$ cat src/rtl/rvfi_retire_serializer.sv
// Serialises NRET parallel RVFI retire channels into one in-order ready/valid stream via a circular buffer.
// Optional RVFI_SERIALIZER_ORDER_CHECK_EN adds a sticky order_err output tracking rvfi_order continuity.
module rvfi_retire_serializer #(
  parameter int NRET    = 2,
  parameter int XLEN    = 32,
  parameter int ORDER_W = 8,
  parameter int DEPTH   = 8
) (
  input  logic                      clk,
  input  logic                      resetn,
  input  logic [NRET-1:0]           rvfi_valid,
  input  logic [NRET*ORDER_W-1:0]   rvfi_order,
  input  logic [NRET*32-1:0]        rvfi_insn,
  input  logic [NRET*XLEN-1:0]      rvfi_pre_pc,
  input  logic [NRET*XLEN-1:0]      rvfi_post_pc,
  input  logic [NRET-1:0]           rvfi_trap,
  output logic                      out_valid,
  input  logic                      out_ready,
  output logic [ORDER_W-1:0]        out_order,
  output logic [31:0]               out_insn,
  output logic [XLEN-1:0]           out_pre_pc,
  output logic [XLEN-1:0]           out_post_pc,
  output logic                      out_trap,
  output logic [$clog2(DEPTH):0]    level,
  output logic                      overflow
`ifdef RVFI_SERIALIZER_ORDER_CHECK_EN
  ,
  output logic                      order_err
`endif
);

  localparam int PW = $clog2(DEPTH);
  localparam int LW = PW + 1;

  logic [ORDER_W-1:0] order_mem [DEPTH];
  logic [31:0]        insn_mem  [DEPTH];
  logic [XLEN-1:0]    pre_mem   [DEPTH];
  logic [XLEN-1:0]    post_mem  [DEPTH];
  logic               trap_mem  [DEPTH];

  logic [PW-1:0] wr_ptr_r;
  logic [PW-1:0] rd_ptr_r;
  logic [LW-1:0] level_r;
  logic          out_valid_r;
  logic          overflow_r;

  logic          pop_s;
  logic          accept_s;
  logic [LW-1:0] n_s;
  logic [LW:0]   total_s;
  logic [LW-1:0] level_nxt_s;
  logic [PW-1:0] slot_s [NRET];

  assign pop_s = out_valid_r & out_ready;

  // Compact valid channels: each valid channel takes the next free slot after wr_ptr.
  always_comb begin
    n_s = '0;
    for (int i = 0; i < NRET; i++) begin
      slot_s[i] = wr_ptr_r + n_s[PW-1:0];
      if (rvfi_valid[i]) begin
        n_s = n_s + LW'(1);
      end else begin
        n_s = n_s;
      end
    end
  end

  // Space check counts a same-cycle pop as already freed; a rejected group only loses the pop.
  always_comb begin
    total_s  = {1'b0, level_r} + {1'b0, n_s} - {{LW{1'b0}}, pop_s};
    accept_s = (total_s <= (LW+1)'(DEPTH));
    if (accept_s) begin
      level_nxt_s = total_s[LW-1:0];
    end else begin
      level_nxt_s = level_r - {{PW{1'b0}}, pop_s};
    end
  end

  // Pointer, occupancy and sticky overflow state.
  always_ff @(posedge clk or negedge resetn) begin
    if (!resetn) begin
      wr_ptr_r    <= '0;
      rd_ptr_r    <= '0;
      level_r     <= '0;
      out_valid_r <= 1'b0;
      overflow_r  <= 1'b0;
    end else begin
      level_r     <= level_nxt_s;
      out_valid_r <= (level_nxt_s != '0);
      if (pop_s) begin
        rd_ptr_r <= rd_ptr_r + PW'(1);
      end
      if (accept_s) begin
        wr_ptr_r <= wr_ptr_r + n_s[PW-1:0];
      end else begin
        overflow_r <= 1'b1;
      end
    end
  end

  // Buffer storage; contents need no reset since level gates visibility.
  always_ff @(posedge clk) begin
    for (int i = 0; i < NRET; i++) begin
      if (accept_s && rvfi_valid[i]) begin
        order_mem[slot_s[i]] <= rvfi_order[i*ORDER_W +: ORDER_W];
        insn_mem[slot_s[i]]  <= rvfi_insn[i*32 +: 32];
        pre_mem[slot_s[i]]   <= rvfi_pre_pc[i*XLEN +: XLEN];
        post_mem[slot_s[i]]  <= rvfi_post_pc[i*XLEN +: XLEN];
        trap_mem[slot_s[i]]  <= rvfi_trap[i];
      end
    end
  end

  assign out_valid   = out_valid_r;
  assign out_order   = order_mem[rd_ptr_r];
  assign out_insn    = insn_mem[rd_ptr_r];
  assign out_pre_pc  = pre_mem[rd_ptr_r];
  assign out_post_pc = post_mem[rd_ptr_r];
  assign out_trap    = trap_mem[rd_ptr_r];
  assign level       = level_r;
  assign overflow    = overflow_r;

`ifdef RVFI_SERIALIZER_ORDER_CHECK_EN
  logic [ORDER_W-1:0] exp_order_r;
  logic               exp_loaded_r;
  logic               order_err_r;
  logic [ORDER_W-1:0] exp_next_s;

  assign exp_next_s = exp_order_r + ORDER_W'(1);

  // Expected order re-syncs to each popped value so one gap flags once, not forever.
  always_ff @(posedge clk or negedge resetn) begin
    if (!resetn) begin
      exp_order_r  <= '0;
      exp_loaded_r <= 1'b0;
      order_err_r  <= 1'b0;
    end else if (pop_s) begin
      if (exp_loaded_r && (out_order != exp_next_s)) begin
        order_err_r <= 1'b1;
      end
      exp_order_r  <= out_order;
      exp_loaded_r <= 1'b1;
    end
  end

  assign order_err = order_err_r;

`ifdef FORMAL
  rvfi_retire_serializer_order_chk #(.ORDER_W(ORDER_W)) u_order_chk (
    .clk           (clk),
    .resetn        (resetn),
    .check         (pop_s & exp_loaded_r),
    .order         (out_order),
    .expected_next (exp_next_s)
  );
`endif
`endif

endmodule

`ifdef RVFI_SERIALIZER_ORDER_CHECK_EN
`ifdef FORMAL
module rvfi_retire_serializer_order_chk #(
  parameter int ORDER_W = 8
) (
  input logic               clk,
  input logic               resetn,
  input logic               check,
  input logic [ORDER_W-1:0] order,
  input logic [ORDER_W-1:0] expected_next
);
  // Every popped order after the first must be the successor of the previous one.
  always_ff @(posedge clk) begin
    if (resetn && check) begin
      assert (order == expected_next);
    end
  end
endmodule
`endif
`endif
$ cat config.mk
export PLATFORM = asap7
export DESIGN_NAME = rvfi_retire_serializer
export DESIGN_NICKNAME = d
export VERILOG_FILES = /design/src/rtl/rvfi_retire_serializer.sv
export SDC_FILE = /design/constraint.sdc
export NUM_CORES = 1
export LEC_CHECK = 0
export ABC_AREA = 1
export BUFFER_PORTS_ARGS = -buffer_cell BUFx4_ASAP7_75t_R
export CAP_MARGIN = 20
export CELL_PAD_IN_SITES_DETAIL_PLACEMENT = 1
export CELL_PAD_IN_SITES_GLOBAL_PLACEMENT = 2
export CORE_MARGIN = 1
export CORE_UTILIZATION = 36
export CORNER = TC
export CTS_CLUSTER_DIAMETER = 5
export DETAILED_ROUTE_END_ITERATION = 16
export GPL_ROUTABILITY_DRIVEN = 0
export PLACE_DENSITY = 0.76
export SYNTH_ARGS = -nofsm -noshare
export SYNTH_HDL_FRONTEND = slang
export SYNTH_SLANG_ARGS = --single-unit
$ cat constraint.sdc
# times in ps, capacitances in fF
create_clock -name clk -period 596 [get_ports clk]
set_input_delay 29.8 -clock clk [delete_from_list [all_inputs] [get_ports clk]]
set_output_delay 29.8 -clock clk [all_outputs]
set_load 0.5 [all_outputs]
Yosys cells after proc, flatten, opt, wreduce, memory -nomap -nowiden
Memories as Yosys holds them, arrays and structs flattened. Cells that the tools add are included.

Bits in registers: 12. Memory bits (writable): 840. Bits of input ports: 215. Output and inout bits: 111. Logic and storage cells: 29. Memories: 5.

Memories: insn_mem (depth 8, width 32, read ports 1, clocked after Yosys merged registers in 0, write ports 2, line 36) `logic [31:0] insn_mem [DEPTH];`; post_mem (depth 8, width 32, read ports 1, clocked after Yosys merged registers in 0, write ports 2, line 38) `logic [XLEN-1:0] post_mem [DEPTH];`; pre_mem (depth 8, width 32, read ports 1, clocked after Yosys merged registers in 0, write ports 2, line 37) `logic [XLEN-1:0] pre_mem [DEPTH];`; order_mem (depth 8, width 8, read ports 1, clocked after Yosys merged registers in 0, write ports 2, line 35) `logic [ORDER_W-1:0] order_mem [DEPTH];`; trap_mem (depth 8, width 1, read ports 1, clocked after Yosys merged registers in 0, write ports 2, line 39) `logic trap_mem [DEPTH];`.

Add/sub/neg operators: 7. Order comparisons: 1. Mux-type cells: 7. Bitwise gates (word level): 1. Reduce and logical (&&, ||, !) cells: 3.

Operators with widths (count): 4-bit two-way mux (2); 3-bit adder (2); 4-bit by 4-bit adder with 5-bit output (1); 5-bit by 4-bit less-or-equal comparator with 1-bit output (second input constant) (1); 1-bit two-way mux (5); 5-bit by 1-bit subtractor with 5-bit output (1); 4-bit by 1-bit adder with 4-bit output (second input constant) (1); 4-bit nonzero test (1); 4-bit by 1-bit subtractor with 4-bit output (1); 3-bit by 1-bit adder with 3-bit output (second input constant) (1); 1-bit logical AND (2); 1-bit AND (1).

Logic depth before layout (Yosys ltp)
Gate-level depths: netlist of run 1.

Word-level depth: 9. Mapped depth: 19. Depth with buffers taken out: 17.

Least setup slack after synthesis of run 1
OpenSTA, ideal clock, no wires.

Path kind: register to register. Start: reg out_valid_r, in the netlist out_valid. End: mem order_mem[3][2]. Library setup time: 21.0 ps. Data arrival time: 519.2 ps. Required time: 575.0 ps. Slack: 55.9 ps. Stages on the path, launching flop included: 19. Path buffers: 2. Clock period less this slack: 540.1 ps. Cell sequence: DFFASRHQNx1 -> NOR2x2 -> INVx2 -> XOR2x1 -> NOR2x2 -> INVx2 -> FAx1 -> INVx1 -> AND4x1 -> NOR2x1 -> INVx1 -> NOR3x1 -> AOI21x1 -> NOR2x2 -> INVx2 -> BUFx3 -> BUFx3 -> NAND3x1 -> OAI21x1.

RTL lines: start: declaration (line 44) `logic out_valid_r;`; start signal: assignment (line 90) `out_valid_r <= (level_nxt_s != '0);`; end: declaration (line 35).

==> results of run 1 <==
## placed cells by master (no fill, tap or decap), types with 5 or more instances in the layout
cell and instances:
AO21x1 131, BUFx6f 122, BUFx4f 32, BUFx2 1159, DFFASRHQNx1 12, INVx1 880, BUFx24 209, INVx8 6
TIEHIx1 12, OA211x2 9, NOR3x2 6, BUFx4 325, AND3x1 12, NAND3x2 5, NAND2x1 139, AND2x2 13
OA21x2 204, OA22x2 96, NOR2x1 784, INVx6 5, BUFx10 55, NOR2x2 15, INVx3 27, OAI21x1 738
NOR3x1 109, AOI22x1 201, INVx5 9, BUFx3 167, AO221x1 201, BUFx12f 8, NAND3x1 740, AOI21x1 729
BUFx16f 5, CKINVDCx20 8, DFFHQNx1 840, XOR2x2 14
## cell type report
| cell class | instances | area share [%] |
|---|---|---|
| clock buffer | 274 | 9.15 |
| clock inverter | 54 | 0.888 |
| inverter | 890 | 3.66 |
| multi-input combinational | 4156 | 46.9 |
| sequential | 852 | 23.2 |
| tap | 451 | 1.22 |
| tie | 12 | 0.0487 |
| timing repair buffer | 1809 | 15.0 |
## routing by layer
metal	wire length, um	share of wire, %
M2	11200	38
M5	630	2.1
M7	2	0.0068
M3	14600	50
M4	2970	10
M6	5	0.017
## what timing repair did
action,in CTS,in global routing
hold buffers,1145,0
setup buffers,2,27
pin swaps,0,16
cloned,0,3
setup endpoints to repair,23,424
endpoints found under the hold margin,858,0
gates resized for setup,3,55
## cell families (layout without fill, tap and decap cells)
| logic type | Yosys count | in the layout |
|---|---|---|
| AO/OA/AOI/OAI | 2310 | 2310 |
| AND/OR/NAND/NOR | 1829 | 1829 |
| buffers and inverters | 1696 | 3027 |
| flip-flops | 852 | 852 |
| XOR/XNOR | 15 | 15 |
| adder cells (fa/ha/maj) | 2 | 2 |
| other | 1 | 12 |
## worst max path at each step
stage | startpoint | endpoint | slack (ps)
finish | out_valid | post_mem[6][2] | 14
CTS | out_valid | insn_mem[1][16] | 3
global route | out_valid | post_mem[6][19] | -10
global placement | rvfi_valid[1] | post_mem[6][19] | -4
detailed placement | rvfi_valid[1] | post_mem[6][19] | 2
floorplan | out_valid | order_mem[3][2] | 56
## registers in the layout, indices dropped and copies added, names as in the netlist, 3 cells and up
| signal | cells |
|---|---|
| insn_mem | 256 |
| post_mem | 256 |
| pre_mem | 256 |
| order_mem | 64 |
| trap_mem | 8 |
| level | 4 |
| rd_ptr_r | 3 |
| wr_ptr_r | 3 |
## synthesized netlist by cell type
cell	count	area share [%]
AO21x1	131	1.3
FAx1	2	0.048
OR3x1	2	0.020
AND4x1	2	0.024
NOR3x2	5	0.17
NAND3x1	745	14
BUFx12f	1	0.031
AND3x1	12	0.12
BUFx3	68	0.70
OAI22x1	1	0.017
DFFHQNx1	840	29
NOR2x1	794	8.1
AO221x1	201	3.4
NOR3x1	110	2.1
AOI22x1	201	3.4
BUFx6f	13	0.22
BUFx4f	39	0.53
AND2x2	13	0.13
OA22x2	96	1.6
DFFASRHQNx1	12	0.53
TIEHIx1	1	0.0051
XOR2x2	14	0.26
INVx2	5	0.034
BUFx5	2	0.027
INVx1	885	4.5
OA211x2	9	0.12
OAI21x1	738	10
NAND2x1	141	1.4
OA21x2	204	2.4
NOR2x2	5	0.085
BUFx2	683	5.8
XOR2x1	1	0.020
AOI21x1	729	9.9
## power breakdown
group	internal, mW	total [mW]	switching, mW
combinational	3.47	8.26	4.80
clock	3.76	4.95	1.19
sequential	3.42	3.78	0.355
total	10.6	17.0	6.34
## worst reg2reg max path, delay by kind of cell (launching register included)
kind	cells	stage delay, ps
adders and majority gates	1	25
buffers and inverters	8	191
xor gates and xnor gates	1	27
AOI/OAI and AO/OA	3	40
DFF	1	66
and+or+nand+nor	6	217
==> key figures, run 1 <==
CTS
  – CTS Buf Count: 174
  – Max clock buf depth: 3
  – Clk slew on worst S/H paths: 11 ps
  – Sink Count: 852
  – # H-tree levels: 4
  – Worst skew pair latency: 117 ps
  – CTS tree: built
  – Root buf cell: BUFx16f

Place
  – Post-detail-place hpwl: 17700 um
  – Placed Cells: 6992
  – DP Area: 878 um2
  – Pre-CTS WS: 1.82 ps
  – Port Buffers: 325

Status
  – Status: finished, violations left
  – Failing checks: max-slew violations

Routing
  – Drt wl/cell: 3.47 um
  – Post-route DRC: 0
  – Final WL: 29500 um
  – Via Count: 71000
  – Vias/cell: 8.35
  – Post-route ant nets: 0
  – Pre-Repair DR Iteration Count: 5
  – DR iter-0 viols: 1389

Synthesis
  – XOR/XNOR share of the synthesized area: 0.283%
  – Yosys reg bits: 852
  – Cell area after synthesis: 855 um2
  – Post-synthesis sequential area ratio: 29.2%
  – Simple-gate share of the synthesized area: 26.2%
  – Count of cell types in the netlist: 33
  – Main combinational cell family by area after synthesis: compound AO/OA/AOI/OAI gates
  – Synth Warn #: 1
  – Syn Area/Cell: 0.128 um2
  – Compound-Gate Fraction of Synth Area: 32.4%
  – Adder-Cell Fraction of Synth Area: 0.0478%
  – Cells after synthesis: 6705

Cells and area
  – Fin area: 1080 um2
  – N_diodes: 0
  – Area grow syn2layout: 26.1%
  – Area of the multi-input gates: 505 um2
  – Storage element area: 249 um2
  – Layout fillers: 14500
  – Non-filler cells, final: 8498
  – Fin nets: 8112
  – Share of layout cells above drive strength 1: 31.2%
  – Core Util, Final: 45.6%

Timing
  – Setup TNS: 0 ps
  – Clk_skew: 14.2 ps
  – Slew margin rel.: -11.5%
  – Endpoints failing hold: 0
  – Final Cycle Share: 97.7%
  – Final Critical Period: 582 ps
  – Worst Slack Setup Final: 13.6 ps
  – Final setup fails: 0
  – Max-slew violation count: 39
  – WHS: 23.3 ps
  – Setup repair after global routing missed its margin: true
  – Max Clock Freq: 1720 MHz
  – Worst-margin pin slew: 357 ps

Pwr
  – Peak supply drop: 9300 uV
  – Pwr dens: 15800 nW/um2
  – Power after layout: 17.0 mW
  – Leak: 989 nW

Floorplanning
  – Die area: 2570 um2
  – Starting Density: 36.2%
  – I/O pin count: 326
  – Die width: 50.7 um
  – Die Height: 50.7 um
  – Cell Rows: 180
  – Core ar.: 2360 um2

Critical path
  – Levels on crit path: 19
  – Setup crit start kind: register
  – Worst Path Buf+Inv: 8
  – Arr. time, crit path: 681 ps
  – Critical Path RT: 695 ps
  – Crit. End Element: register
  – CP peak stage delay: 66 ps
  – Slowest cell on the critical path: DFFASRHQNx1
  – CP Max Fanout: 36
  – Critical path class: reg -> reg
  – FF-to-FF path depth: 19
  – Reg2reg start: out_valid
  – Worst reg2reg endpoint: post_mem[6][2]
  – CP cell instances: NOR2x2 > INVx3 > XOR2x1 > NOR2x2 > INVx2 > FAx1 > INVx1 > AND4x1 > NOR2x1 > BUFx3 > OAI21x1 > OAI21x1 > BUFx10 > NAND3x2 > BUFx6f > BUFx8 > NOR2x2 > OAI21x1 > BUFx2
  – Flop-to-flop setup slack: 14 ps
  – Critical path's top delay family: buffers and inverters

GRT
  – First-pass GRT wire length: 42000 um
  – Vias in the first global route: 65500
  – Tot GR Track Use: 13.3%
  – Grt M4 use: 2.88%
  – Largest net degree at the start of global routing: 120
  – Grt M2 use: 31.5%
  – Overflow after GRT: 0
  – M3 Usage GRT: 27.8%
  – Most Used Layer, Global Route: M2

Worst hold path
  – Hold Path Depth: 6
  – Hold crit path type: in -> reg
  – Hold endpoint: insn_mem[0][25]
  – Hold path startpoint: rvfi_insn[25]

Run
  – # Max-Cap Violations: 0
(Power assumes the default switching activity.)
==> inputs of run 2 (changes only) <==
- RECOVER_POWER: default -> 25
==> key figures, run 2 (synthesis results as in run 1) <==
Status
  – Status: finished, violations left
  – Failing checks: max-slew violations

Critical path
  – Worst reg2reg endpoint: post_mem[6][2]
  – CP cell instances: NOR2x2 > INVx3 > XOR2x1 > NOR2x2 > INVx2 > FAx1 > INVx1 > AND4x1 > NOR2x1 > BUFx3 > OAI21x1 > OAI21x1 > BUFx10 > NAND3x2 > BUFx6f > BUFx8 > NOR2x2 > OAI21x1 > BUFx2
  – Flop-to-flop setup slack: 13 ps (about the same)
  – Slowest cell on the critical path: DFFASRHQNx1
  – Crit. End Element: register
  – Setup crit start kind: register
  – Critical path class: reg -> reg
  – Worst setup path startpoint: out_valid
  – CP Max Fanout: 36 (unchanged)
  – Arr. time, crit path: 682 ps (about the same)
  – CP peak stage delay: 66 ps (about the same)
  – Critical Path RT: 695 ps (about the same)
  – FF-to-FF path depth: 19 (unchanged)
  – Reg2reg start: out_valid

Pwr
  – Logic pwr share: 48.6% (about the same)
  – Leak: 989 nW (about the same)
  – P_int: 10.6 mW (about the same)
  – Net Switching: 6.34 mW (about the same)
  – Clock power share: 29.1% (about the same)
  – Peak supply drop: 9290 uV (-0.14%)
  – Sw Ratio: 37.3% (about the same)
  – Pwr dens: 15800 nW/um2 (about the same)
  – Seq pwr share: 22.2% (about the same)

Floorplanning
  – I/O pin count: 326 (unchanged)
  – Starting Density: 36.2% (unchanged)
  – Die Height: 50.7 um (unchanged)
  – Die area: 2570 um2 (unchanged)
  – Die width: 50.7 um (unchanged)
  – Cell Rows: 180 (unchanged)
  – Core ar.: 2360 um2 (unchanged)

GRT
  – Most Used Layer, Global Route: M2
  – Grt M4 use: 2.88% (unchanged)
  – Grt M2 use: 31.5% (unchanged)
  – Tot GR Track Use: 13.3% (unchanged)
  – First-pass GRT wire length: 42000 um (unchanged)
  – Largest net degree at the start of global routing: 120 (unchanged)
  – Overflow after GRT: 0 (unchanged)
  – M3 Usage GRT: 27.8% (unchanged)
  – Vias in the first global route: 65500 (unchanged)

Routing
  – Post-route DRC: 0 (unchanged)
  – Final WL: 29500 um (about the same)
  – Via Count: 71100 (+0.19%)
  – Drt wl/cell: 3.47 um (about the same)
  – Vias/cell: 8.37 (+0.19%)
  – DR iter-0 viols: 1372 (-1.2%)
  – Pre-Repair DR Iteration Count: 5 (unchanged)
  – Post-route ant nets: 0 (unchanged)

Cells and area
  – Most frequent cells in the layout: BUFx2 (1160), INVx1 (880), DFFHQNx1 (840)
  – Core Util, Final: 45.6% (about the same)
  – Area grow syn2layout: 26.0% (about the same)
  – N_diodes: 0 (unchanged)
  – Fin nets: 8112 (unchanged)
  – Commonest non-fill, non-tap cell in the layout: BUFx2
  – Share of layout cells above drive strength 1: 31.2% (unchanged)

Place
  – Post-detail-place hpwl: 17700 um (unchanged)
  – Pre-CTS WS: 1.82 ps (unchanged)
  – Port Buffers: 325 (unchanged)

Timing
  – Final Cycle Share: 97.8% (about the same)
  – Final Critical Period: 583 ps (+0.460 ps)
  – Clk_skew: 13.9 ps (-0.262 ps)
  – Max Clock Freq: 1720 MHz (about the same)
  – Max-slew violation count: 35 (-10%)
  – Worst Slack Setup Final: 13.1 ps (-0.460 ps)
  – Setup TNS: 0 ps (unchanged)
  – Worst-margin pin slew: 342 ps (-15.1 ps)
  – Slew margin rel.: -6.80% (+4.7 points)
  – Endpoints failing hold: 0 (unchanged)
  – Final setup fails: 0 (unchanged)
  – Setup repair after global routing missed its margin: true

CTS
  – # H-tree levels: 4 (unchanged)
  – Clk slew on worst S/H paths: 12 ps (about the same)
  – CTS tree: built
  – Root buf cell: BUFx16f
  – Max clock buf depth: 3 (unchanged)
  – Sink Count: 852 (unchanged)
  – CTS Buf Count: 174 (unchanged)
  – Worst skew pair latency: 117 ps (about the same)

Run
  – # Max-Cap Violations: 0 (unchanged)

Worst hold path
  – Hold Path Depth: 6 (unchanged)
  – Hold path startpoint: rvfi_pre_pc[15]
  – Hold crit path type: in -> reg
  – Hold endpoint: pre_mem[0][15]
-- run 2: cell types whose count changed in the layout (fill, tap and decap cells not counted) --
cell / delta
BUFx2: +1
BUFx6f: -1
-- run 2: layer usage --
layer	routed length, um	part of all wire (%)	up-vias
M2	11200	38	41300
M6	0	0	2
M4	2990	10	556
M3	14600	50	4436
M5	635	2.2	4
M1	-	-	24800
M7	2	0.0068	-
-- run 2: critical path, delay by kind of cell (launching register included) --
family	cells	cell delay, ps
adders and majority gates	1	24
and+or+nand+nor	6	153
DFF	1	66
xor gates and xnor gates	1	27
AOI/OAI and AO/OA	3	40
buffers and inverters	8	186
-- run 2: how the worst max path moves through the flow --
stage	end	slack, ps	cells after the start
global route	post_mem[6][19]	-10	18
finish	post_mem[6][2]	13	19
global placement	post_mem[6][19]	-4	18
detailed placement	post_mem[6][19]	2	18
floorplan	order_mem[3][2]	56	18
CTS	insn_mem[1][16]	3	21
-- run 2: through the flow --
stage	cells	power (mW)	hold WS [ps]	area, um2
2_1_floorplan	6716	9.93	8.64	855
3_3_place_gp	6992	11.4	37.3	878
3_5_place_dp	6992	11.5	36.8	878
4_1_cts	8467	16.8	0.0524	1070
5_1_grt	8498	17.5	9.52	1080
6_report	8498	17.0	23.3	1080
-- run 2: layout make-up --
type	count	area, um2
clock inverter	54	9.56
tie	12	0.525
clock buffer	274	98.6
multi-input combinational	4156	505
timing repair buffer	1809	162
sequential	852	249
tap	451	13.2
inverter	890	39.4
fill	14500	1290
-- run 2: power by group through the flow --
stage | logic, mW | registers [mW] | clock network (mW)
6_report | 8.26 | 3.78 | 4.95
5_1_grt | 8.60 | 3.82 | 5.05
4_1_cts | 8.09 | 3.79 | 4.96
3_5_place_dp | 7.68 | 3.83 | 0
3_3_place_gp | 7.60 | 3.82 | 0
2_1_floorplan | 6.15 | 3.78 | 0
-- run 2: repair_timing --
action	CTS	global route
pin swaps	0	16
hold buffers	1145	0
setup endpoints to repair	23	424
gates resized for setup	3	55
gates cloned	0	3
endpoints found under the hold margin	858	0
setup buffers	2	27
==> inputs of run 3 (changes only) <==
- REMOVE_ABC_BUFFERS: default -> 1
==> key figures, run 3 (synthesis results as in run 1) <==
Critical path
  – Setup crit start kind: register
  – FF-to-FF path depth: 18 (-1)
  – Critical Path RT: 701 ps (+7 ps)
  – CP Max Fanout: 54 (+50%)
  – Crit. End Element: register
  – Critical path class: reg -> reg
  – Arr. time, crit path: 701 ps (+19 ps)

Timing
  – Final Critical Period: 595 ps (+12.6 ps)
  – Final Cycle Share: 99.9% (+2.1 points)
  – Endpoints failing hold: 0 (unchanged)
  – Max Clock Freq: 1680 MHz (-2.1%)
  – Worst-margin pin slew: 257 ps (-85.0 ps)
  – Clk_skew: 12.9 ps (-1.08 ps)
  – Setup repair after global routing missed its margin: true
  – Slew margin rel.: 19.8% (+27 points)
  – WHS: 14.7 ps (-8.59 ps)
  – Final setup fails: 0 (unchanged)
  – Worst Slack Setup Final: 0.559 ps (-12.6 ps)
  – Max-slew violation count: 0 (-100%)

Cells and area
  – Share of layout cells above drive strength 1: 31.0% (-0.23 points)
  – Area grow syn2layout: 25.3%
  – Most frequent cells in the layout: BUFx2 (1146), INVx1 (880), DFFHQNx1 (840)
  – Commonest non-fill, non-tap cell in the layout: BUFx2
  – N_diodes: 0 (unchanged)
  – Fin nets: 8104 (-0.099%)
  – Layout fillers: 14500 (-0.30%)
  – Fin area: 1070 um2 (-0.61%)
  – Non-filler cells, final: 8484 (-0.16%)

Routing
  – Via Count: 70300 (-1.1%)
  – Final WL: 28700 um (-2.6%)
  – Post-route DRC: 0 (unchanged)
  – Drt wl/cell: 3.38 um (-2.5%)
  – Pre-Repair DR Iteration Count: 5 (unchanged)
  – Post-route ant nets: 0 (unchanged)
  – DR iter-0 viols: 1286 (-6.3%)
  – Vias/cell: 8.29 (-0.97%)

CTS
  – # H-tree levels: 4 (unchanged)
  – CTS tree: built
  – Worst skew pair latency: 116 ps (about the same)
  – Clk slew on worst S/H paths: 11 ps (about the same)
  – CTS Buf Count: 177 (+1.7%)
  – Max clock buf depth: 3 (unchanged)
  – Root buf cell: BUFx16f
  – Sink Count: 852 (unchanged)

Pwr
  – Peak supply drop: 6950 uV (-25%)
  – Pwr dens: 15700 nW/um2 (-0.39%)
  – Leak: 979 nW (-1.0%)

Floorplanning
  – Die area: 2570 um2 (unchanged)
  – Starting Density: 36.2% (unchanged)
  – Core ar.: 2360 um2 (unchanged)
  – I/O pin count: 326 (unchanged)
  – Cell Rows: 180 (unchanged)
  – Die Height: 50.7 um (unchanged)
  – Die width: 50.7 um (unchanged)

GRT
  – Vias in the first global route: 65400 (-0.20%)
  – Largest net degree at the start of global routing: 112 (-6.7%)
  – Tot GR Track Use: 12.9% (-0.36 points)
  – First-pass GRT wire length: 41100 um (-2.2%)
  – Overflow after GRT: 0 (unchanged)

Worst hold path
  – Hold crit path type: in -> reg
  – Hold Path Depth: 6 (unchanged)

Place
  – Post-detail-place hpwl: 17400 um (-1.7%)
  – Pre-CTS WS: 6.37 ps (+4.54 ps)
  – Placed Cells: 6994 (+0.029%)
  – DP Area: 877 um2 (about the same)
  – Port Buffers: 325 (unchanged)

Status
  – Status: completed

Run
  – # Max-Cap Violations: 0 (unchanged)
==> run 3: worst max-delay path: stages (launching register included) <==
cell and delay [ps]:
DFFASRHQNx1 69, NOR2x2 18, INVx2 15, XOR2x1 30
NOR2x2 16, INVx2 13, FAx1 28, INVx1 20
AND4x1 24, NOR2x1 20, BUFx3 24, OAI21x1 11
OAI21x1 18, BUFx10 30, NAND3x1 29, BUFx24 38
NAND3x2 46, OAI21x1 17, BUFx2 22
==> run 3: area by class of cell <==
class	count	area, um2	area share [%]
Inverter	890	39.4	3.68
Sequential cell	852	249	23.3
Multi-Input combinational cell	4156	505	47.1
Clock inverter	33	6.72	0.628
Tie cell	12	0.525	0.0490
Tap cell	451	13.2	1.23
Clock buffer	292	97.6	9.11
Timing Repair Buffer	1798	159	14.9
==> run 3: path summary, 6_finish.rpt <==
kind                                        from              end  slack [ps]
worst max-delay path                   out_valid    pre_mem[4][4]         0.6
worst min-delay path            rvfi_post_pc[10]  post_mem[6][10]          15
worst max register to register         out_valid    pre_mem[4][4]         0.6
worst min register to register   order_mem[1][4]  order_mem[1][4]          52
max in group asynchronous                 resetn      rd_ptr_r[0]         542
min in group asynchronous                 resetn         level[1]          19
==> run 3: per-layer routing <==
layer	vias to the layer above	GRT usage (%)	wire length, um
M1	24800	-	-
M2	40600	30.5	11100
M3	4255	26.7	14100
M4	604	2.94	2780
M5	6	2.52	785
M6	2	0	0
M7	-	0	0
==> run 3: report_power, final <==
group / internal, mW / switching [mW]
sequential: 3.42 / 0.359
combinational: 3.50 / 4.76
clock: 3.65 / 1.13
total: 10.6 / 6.24
==> run 3: repair_timing <==
action                                  in CTS  in global routing
endpoints found under the setup margin       6                516
resized for setup                            4                 52
setup buffers                                3                 32
cloned                                       0                  5
pin swaps                                    1                 34
endpoints found under the hold margin      857                  0
hold buffers                              1125                  0
==> run 3: through the flow <==
stage                     TNS (ps)  power (mW)  utilization, %
final                            0        16.8            45.3
after global routing         -33.7        17.3            45.3
after CTS                        0        16.7            45.0
after detailed placement         0        11.5            37.1
after global placement           0        11.4            37.1
after floorplan           -1591150        10.3               -
